$ cat src/rtl/input_debouncer.sv
// rtl/input_debouncer.sv - three-channel synchronizer + debounce FSM with rise pulses.
// Optional DEBOUNCE_GLITCH_CNT_EN adds a saturating rejected-transition counter.
module input_debouncer #(
  parameter int DEBOUNCE_CYCLES = 500000,
  parameter int CNT_W           = 19
) (
  input  logic       clock,
  input  logic       Reset,
  input  logic       Sensor_Raw,
  input  logic       Walk_Request_Raw,
  input  logic       Reprogram_Raw,
  output logic       Sensor_Clean,
  output logic       Walk_Request_Clean,
  output logic       Reprogram_Clean,
  output logic       Sensor_Pulse,
  output logic       Walk_Request_Pulse,
  output logic       Reprogram_Pulse
`ifdef DEBOUNCE_GLITCH_CNT_EN
  ,
  output logic [7:0] Glitch_Count
`endif
);

  typedef enum logic [1:0] {
    STABLE_LOW  = 2'd0,
    WAIT_HIGH   = 2'd1,
    STABLE_HIGH = 2'd2,
    WAIT_LOW    = 2'd3
  } state_t;

  localparam logic [CNT_W-1:0] LAST = CNT_W'(DEBOUNCE_CYCLES - 1);

  logic [2:0]       raw;
  logic [2:0]       sync1, sync2;
  logic [2:0]       clean, clean_next;
  logic [2:0]       pulse, pulse_next;
  logic [2:0]       glitch;
  state_t           state      [3];
  state_t           state_next [3];
  logic [CNT_W-1:0] cnt        [3];
  logic [CNT_W-1:0] cnt_next   [3];

  assign raw = {Reprogram_Raw, Walk_Request_Raw, Sensor_Raw};

  always_ff @(posedge clock) begin
    if (Reset) begin
      sync1 <= '0;
      sync2 <= '0;
      clean <= '0;
      pulse <= '0;
      for (int i = 0; i < 3; i++) begin
        state[i] <= STABLE_LOW;
        cnt[i]   <= '0;
      end
    end else begin
      sync1 <= raw;
      sync2 <= sync1;
      clean <= clean_next;
      pulse <= pulse_next;
      for (int i = 0; i < 3; i++) begin
        state[i] <= state_next[i];
        cnt[i]   <= cnt_next[i];
      end
    end
  end

  // Pulse is only set on the WAIT_HIGH completion, so it lines up with the first Clean=1 cycle.
  always_comb begin
    clean_next = clean;
    pulse_next = '0;
    glitch     = '0;
    for (int i = 0; i < 3; i++) begin
      state_next[i] = state[i];
      cnt_next[i]   = cnt[i];
      case (state[i])
        STABLE_LOW: begin
          if (sync2[i]) begin
            state_next[i] = WAIT_HIGH;
            cnt_next[i]   = '0;
          end
        end
        WAIT_HIGH: begin
          if (!sync2[i]) begin
            state_next[i] = STABLE_LOW;
            cnt_next[i]   = '0;
            glitch[i]     = 1'b1;
          end else if (cnt[i] == LAST) begin
            state_next[i] = STABLE_HIGH;
            cnt_next[i]   = '0;
            clean_next[i] = 1'b1;
            pulse_next[i] = 1'b1;
          end else begin
            cnt_next[i] = cnt[i] + 1'b1;
          end
        end
        STABLE_HIGH: begin
          if (!sync2[i]) begin
            state_next[i] = WAIT_LOW;
            cnt_next[i]   = '0;
          end
        end
        WAIT_LOW: begin
          if (sync2[i]) begin
            state_next[i] = STABLE_HIGH;
            cnt_next[i]   = '0;
            glitch[i]     = 1'b1;
          end else if (cnt[i] == LAST) begin
            state_next[i] = STABLE_LOW;
            cnt_next[i]   = '0;
            clean_next[i] = 1'b0;
          end else begin
            cnt_next[i] = cnt[i] + 1'b1;
          end
        end
        default: begin
          state_next[i] = STABLE_LOW;
          cnt_next[i]   = '0;
        end
      endcase
    end
  end

  assign Sensor_Clean       = clean[0];
  assign Walk_Request_Clean = clean[1];
  assign Reprogram_Clean    = clean[2];
  assign Sensor_Pulse       = pulse[0];
  assign Walk_Request_Pulse = pulse[1];
  assign Reprogram_Pulse    = pulse[2];

`ifdef DEBOUNCE_GLITCH_CNT_EN
  logic [8:0] glitch_sum;

  always_comb begin
    glitch_sum = {1'b0, Glitch_Count} + 9'(glitch[0]) + 9'(glitch[1]) + 9'(glitch[2]);
  end

  always_ff @(posedge clock) begin
    if (Reset) begin
      Glitch_Count <= '0;
    end else if (glitch_sum > 9'd255) begin
      Glitch_Count <= 8'd255;
    end else begin
      Glitch_Count <= glitch_sum[7:0];
    end
  end
`else
  logic unused_glitch;
  assign unused_glitch = ^glitch;
`endif

endmodule

$ cat config.mk
export PLATFORM = asap7
export DESIGN_NAME = input_debouncer
export DESIGN_NICKNAME = d
export VERILOG_FILES = /design/src/rtl/input_debouncer.sv
export SDC_FILE = /design/constraint.sdc
export NUM_CORES = 1
export LEC_CHECK = 0
export BUFFER_PORTS_ARGS = -buffer_cell BUFx4_ASAP7_75t_R
export CORE_MARGIN = 1
export CORE_UTILIZATION = 45
export CORNER = BC
export CTS_CLUSTER_DIAMETER = 30
export DETAILED_ROUTE_END_ITERATION = 8
export GPL_TIMING_DRIVEN = 0
export PLACE_DENSITY_LB_ADDON = 0.05
export SYNTH_ARGS = -nofsm -noshare
export SYNTH_HDL_FRONTEND = slang
export SYNTH_SLANG_ARGS = --single-unit
export TNS_END_PERCENT = 50
$ cat constraint.sdc
# times in ps, capacitances in fF
create_clock -name clock -period 543 [get_ports clock]
set_input_delay 81.45 -clock clock [delete_from_list [all_inputs] [get_ports clock]]
set_output_delay 81.45 -clock clock [all_outputs]
set_load 2 [all_outputs]
==> metrics, run 1 <==
CP startpoint kind=flip-flop; Detailed Route Iter0 Violations=85; final hold violations=0; share of cells above drive strength 1=23.3%; multi-input logic area=29.5 sq um; DR vias=3809; DR WL/cell=1.76 um; Switch Pwr=83.5 uW; Net Sw Frac=22.0%; Area Growth Syn to Fin=9.46%; total of max-cap violations=0; Vias/cell=7.01; Clk network pwr share=39.8%; commonest non-fill, non-tap cell in the layout=DFFHQNx1; Hold EP=sync2[1]$_SDFF_PP0_; Die W=13.0 um; CP Data Arrival Time=290 ps; Critical Path End Type=flip-flop; Fillers=642; kind of cell adding the most delay to the critical path=simple AND/OR/NAND/NOR gates; maximum vdd drop=2700 uV; syn_nets=442; wire length of the first global-routing pass=1590 um; hpwl dp=689 um; Diodes inserted=0; register area share after synthesis=39.9%; vias in the first global route=3523; CTS tree=done; Reg2Reg Setup Slack=289 ps; min Tclk post-route=254 ps; Worst slew margin=83.4%; clk sink count=75; crit path cell chain=OR5x1, BUFx3, OR5x1, BUFx3, OR3x1, OR4x1, OA21x2, AOI21x1; Post-CTS Setup Bufs=0; Slowest-stage cell, CP=DFFHQNx1; leakage power=36.9 nW; Power Density=6330 nW/um^2; #FFs+latches synth=75; Ports=11; cts hold-fix bufs=0; worst r2r dst=cnt[0][50]$_SDFFE_PP0P_; Crit path buffers/inverters=2; Worst-path clk slew=17 ps; synthesized area=54.9 sq um; Yosys cell types=29; clk_skew=2.71 ps; Worst EP required=579 ps; hold path start=sync1[1]$_SDFF_PP0_; Flop pwr share=55.3%; synthesized instance count=437; ANT nets after route=0; Cell Rows=40; final core utilization=50.5%; Slew @ Worst Pin=53.2 ps; die height=13.0 um; TritonCTS Buffers=9; crit-path max FO=8; setup_tns=0 ps; Core Area=119 sq um; status=finished, final reports clean; Hold Path Depth=1; r2r startpoint=cnt[0][41]$_SDFFE_PP0P_; HP Class=reg2reg; syn avg cell area=0.126 sq um; drt drc=0; Starting Density=46.1%; global route overflow=0; # resized after CTS=0; total iterations of the first detailed-routing run=4; Routed WL=957 um; classification of the worst setup path=reg2reg; fin. max-slew vios=0; Final Hold Slack=33.3 ps; Die ar.=170 sq um; Root Driver=BUFx4; Max clock buf depth=2; Placer Congestion=0.529; overall power=380 uW; Max Clock Freq=3930 MHz; largest net degree at the start of global routing=12; RSZ-0062 raised after global routing=no; YS warnings=3; number of port buffers=10; CTS H-Tree Depth=3; R2R depth=8; Post-layout nets=463; combinational share of power=4.9%; Tcrit/Tclk final=46.8%; final setup vio count=0; highest-count cells in the layout ignoring fill and taps=DFFHQNx1, INVx1, AO21x1, OR3x1, AND3x1; Tot GR Track Use=7.31%; Worst path max stage delay=49 ps; FF/Latch Area=21.9 sq um; worst skew pair latency=47 ps; internal power=297 uW
## flip-flops by register name (all words and copies together), names as in the netlist
register / flops
clean: 3
sync2: 3
cnt: 57
state: 6
sync1: 3
pulse: 3
## cell type report
type	count	share of cell area [%]
multi-input cells	294	49.2
clock buffers	16	3.06
plain buffers	16	1.99
inverters	52	3.79
repair buffers	10	1.70
flip-flops and latches	75	36.4
well taps	80	3.88
## metrics by stage
stage | cell area, sq um | std cells | setup WS [ps]
floorplan | 54.9 | 437 | 300
global placement | 58.2 | 527 | 292
detailed placement | 58.2 | 527 | 292
CTS | 60.1 | 543 | 290
global route | 60.1 | 543 | 283
finish | 60.1 | 543 | 289
## cells in the mapped netlist (all sizes together)
cell type  instances  area share (%)
AO22               1            0.24
OR5                9             1.9
INV               52             4.1
OR4               21             3.9
AND2              15             2.4
NOR2              19             3.0
AO32               1            0.21
AND4              11             2.0
NOR3               4             1.2
OA22               1            0.27
AND5               5             1.1
XOR2               5             1.5
AOI21             17             3.6
AND3              23             3.7
OA21              18             3.3
OR2               17             2.7
DFFHQN            75              40
AOI211             2            0.64
OAI22              1            0.27
NAND3              1            0.29
OR3               31             4.9
BUF               16             2.2
AO21              43             6.9
OAI21             18             3.8
OA31               1            0.40
OA211              5             1.1
NAND2             21             3.3
XNOR2              4             1.2
## worst register-to-register path: cells and delay by family (launching register included)
family / cells / stage delay (ps)
and+or+nand+nor: 4 / 134
AOI/OAI and AO/OA: 2 / 23
buffers and inverters: 2 / 38
DFF: 1 / 49
## kinds of logic after synthesis
| family | Yosys count | synth area share [%] |
|---|---|---|
| and+or+nand+nor | 177 | 30.5 |
| AOI/OAI and AO/OA | 108 | 20.7 |
| DFF | 75 | 39.9 |
| buffers and inverters | 68 | 6.32 |
| xor gates and xnor gates | 9 | 2.63 |
## worst max-delay path by stage
stage / from / end / slack (ps) / cells past startpoint
detailed placement: cnt[0][0]$_SDFFE_PP0P_ / cnt[0][16]$_SDFFE_PP0P_ / 292 / 8
floorplan: cnt[0][41]$_SDFFE_PP0P_ / cnt[0][55]$_SDFFE_PP0P_ / 300 / 7
global route: cnt[0][41]$_SDFFE_PP0P_ / cnt[0][50]$_SDFFE_PP0P_ / 283 / 8
finish: cnt[0][41]$_SDFFE_PP0P_ / cnt[0][50]$_SDFFE_PP0P_ / 289 / 8
CTS: cnt[0][41]$_SDFFE_PP0P_ / cnt[0][50]$_SDFFE_PP0P_ / 290 / 8
global placement: cnt[0][41]$_SDFFE_PP0P_ / cnt[0][55]$_SDFFE_PP0P_ / 292 / 7
## routing by layer
metal  vias to the layer above  GRT usage, %  routed length, um
M7                           -             0                  0
M5                           0          2.73                 22
M3                         110          14.1                447
M1                        1574             -                  -
M4                          18          1.67                 41
M6                           0             0                  0
M2                        2107          17.3                446
## power by group through the flow
stage               registers, mW  clock network [mW]  logic (mW)
global route                0.210               0.160      0.0198
finish                      0.210               0.151      0.0188
detailed placement          0.218                   0      0.0189
global placement            0.218                   0      0.0188
floorplan                   0.218                   0      0.0156
CTS                         0.210               0.154      0.0189
Note: power is estimated with default switching activity, not from simulation.
==> run 2: changes to the inputs <==
==> constraint.sdc (replaced) <==
# times in ps, capacitances in fF
create_clock -name clock -period 240 [get_ports clock]
set_input_delay 36 -clock clock [delete_from_list [all_inputs] [get_ports clock]]
set_output_delay 36 -clock clock [all_outputs]
set_load 2 [all_outputs]
==> run 2 against run 1 <==
Clock-buffer cell count decreased by 6. Largest power group unchanged. Clock skew increased by 0.44 ps. Highest routed layer unchanged. Flip-flop and latch count unchanged. Routed wire length decreased by 1.8%. Clock power increased by 120%. Worst setup slack got worse by 280 ps. Via count decreased by 0.60%. Largest cell class unchanged. Global-route usage decreased by 0.24 points. Sequential share of layout area decreased by 0.53 points. Die area unchanged.
==> metrics, run 2 (synthesis gave the netlist of run 1 again) <==
Routed WL=940 um; Reg2Reg Setup Slack=7 ps; Worst-path clk slew=19 ps; final hold violations=0; kind of cell adding the most delay to the critical path=simple AND/OR/NAND/NOR gates; min Tclk post-route=233 ps; DR WL/cell=1.70 um; worst skew pair latency=49 ps; Worst EP required=277 ps; Hold Path Depth=2; TritonCTS Buffers=9; crit-path max FO=7; total iterations of the first detailed-routing run=3; FF/Latch Area=21.9 sq um; Worst path max stage delay=40 ps; r2r startpoint=cnt[0][38]$_SDFFE_PP0P_; share of cells above drive strength 1=25.5%; crit path cell chain=OR5x1, BUFx3, OR5x1, BUFx3, OR3x2, OR4x1, OA21x2, AOI21x1; HP Class=in2reg; Detailed Route Iter0 Violations=54; Slew @ Worst Pin=53.4 ps; CP startpoint kind=flip-flop; Tot GR Track Use=7.07%; Diodes inserted=0; post-route cell area=61.0 sq um; Critical Path End Type=flip-flop; Slowest-stage cell, CP=DFFHQNx1; highest-count cells in the layout ignoring fill and taps=DFFHQNx1, INVx1, AO21x1, OR3x1, AND3x1; Root Driver=BUFx4; Fillers=630; Tcrit/Tclk final=97.0%; Area Growth Syn to Fin=11.1%; CTS tree=done; hold path start=Walk_Request_Raw; Starting Density=46.1%; Ports=11; post-route insts no fill=554; Die ar.=170 sq um; status=finished, final reports clean; classification of the worst setup path=reg2reg; Post-layout nets=474; fin. max-slew vios=0; Cell Rows=40; Hold EP=sync1[1]$_SDFF_PP0_; top flop regs=cnt x57, state x6; multi-input logic area=29.6 sq um; drt drc=0; commonest non-fill, non-tap cell in the layout=DFFHQNx1; vias in the first global route=3298; Placer Congestion=0.515; global route overflow=0; largest net degree at the start of global routing=15; Max Clock Freq=4300 MHz; R2R depth=8; RSZ-0062 raised after global routing=no; Worst slew margin=83.3%; worst r2r dst=cnt[0][50]$_SDFFE_PP0P_; final setup vio count=0; Crit path buffers/inverters=2; Vias/cell=6.83; hpwl dp=687 um; clk_skew=3.14 ps; total of max-cap violations=0; Power Density=13900 nW/um^2; Core Area=119 sq um; leakage power=38.5 nW; Top reg by flops=cnt; maximum vdd drop=7100 uV; DR vias=3786; Die W=13.0 um; final core utilization=51.2%; Inst Count DP=527; die height=13.0 um; overall power=845 uW; CTS H-Tree Depth=3; wire length of the first global-routing pass=1530 um; clk sink count=75; CP Data Arrival Time=270 ps; ANT nets after route=0; max reg flops=57; Final Hold Slack=3.65 ps; Max clock buf depth=2; placed cell areas=58.2 sq um; number of port buffers=10
## run 2: changes by cell type in the layout (fill, tap and decap cells not counted), moves of 2 or more
cell / before / now
BUFx3: 2 / 13
BUFx2: 17 / 14
BUFx4f: 2 / 0
INVx3: 0 / 2
INVx5: 0 / 2
INVx6: 0 / 2
## run 2: layout make-up
class,count,share of cell area (%)
plain buffers,15,1.87
clock buffers,10,1.89
clock inverters,6,0.957
inverters,52,3.73
multi-input cells,294,48.5
flip-flops and latches,75,35.9
well taps,80,3.83
repair buffers,22,3.35
## run 2: what timing repair did
item / 4_1_cts / 5_1_grt
hold buffers: 0 / 2
pin swaps: 3 / 4
gates resized for setup: 0 / 2
setup buffers: 5 / 5
hold endpoints to repair: 0 / 2
setup endpoints to repair: 4 / 4
## run 2: worst max-delay path by stage
stage	startpoint	endpoint	slack [ps]	depth (start not counted)
after floorplan	cnt[0][41]$_SDFFE_PP0P_	cnt[0][55]$_SDFFE_PP0P_	-0.4	7
after global placement	cnt[0][0]$_SDFFE_PP0P_	cnt[0][16]$_SDFFE_PP0P_	-10	8
after detailed placement	cnt[0][0]$_SDFFE_PP0P_	cnt[0][16]$_SDFFE_PP0P_	-9	8
after CTS	cnt[0][41]$_SDFFE_PP0P_	cnt[0][50]$_SDFFE_PP0P_	0.4	8
after global routing	cnt[0][41]$_SDFFE_PP0P_	cnt[0][50]$_SDFFE_PP0P_	3	8
final	cnt[0][38]$_SDFFE_PP0P_	cnt[0][50]$_SDFFE_PP0P_	7	8
## run 2: metal layers
| layer | GRT usage, % | routed length (um) | vias up |
|---|---|---|---|
| M3 | 13.2 | 443 | 135 |
| M1 | - | - | 1596 |
| M4 | 2.98 | 63 | 12 |
| M7 | 0 | 0 | - |
| M2 | 17.0 | 421 | 2043 |
| M5 | 1.55 | 11 | 0 |
| M6 | 0 | 0 | 0 |
## run 2: metrics by stage
step | setup WS [ps] | setup TNS [ps]
final | 7.32 | 0
after global routing | 3.42 | 0
after CTS | 0.371 | 0
after detailed placement | -9.45 | -33.3
after global placement | -9.52 | -29.9
after floorplan | -0.409 | -0.444
## run 2: report_power, final
group	internal [mW]	switching, mW	total (mW)
sequential	0.471	0.00322	0.474
combinational	0.0186	0.0244	0.0431
clock	0.137	0.191	0.327
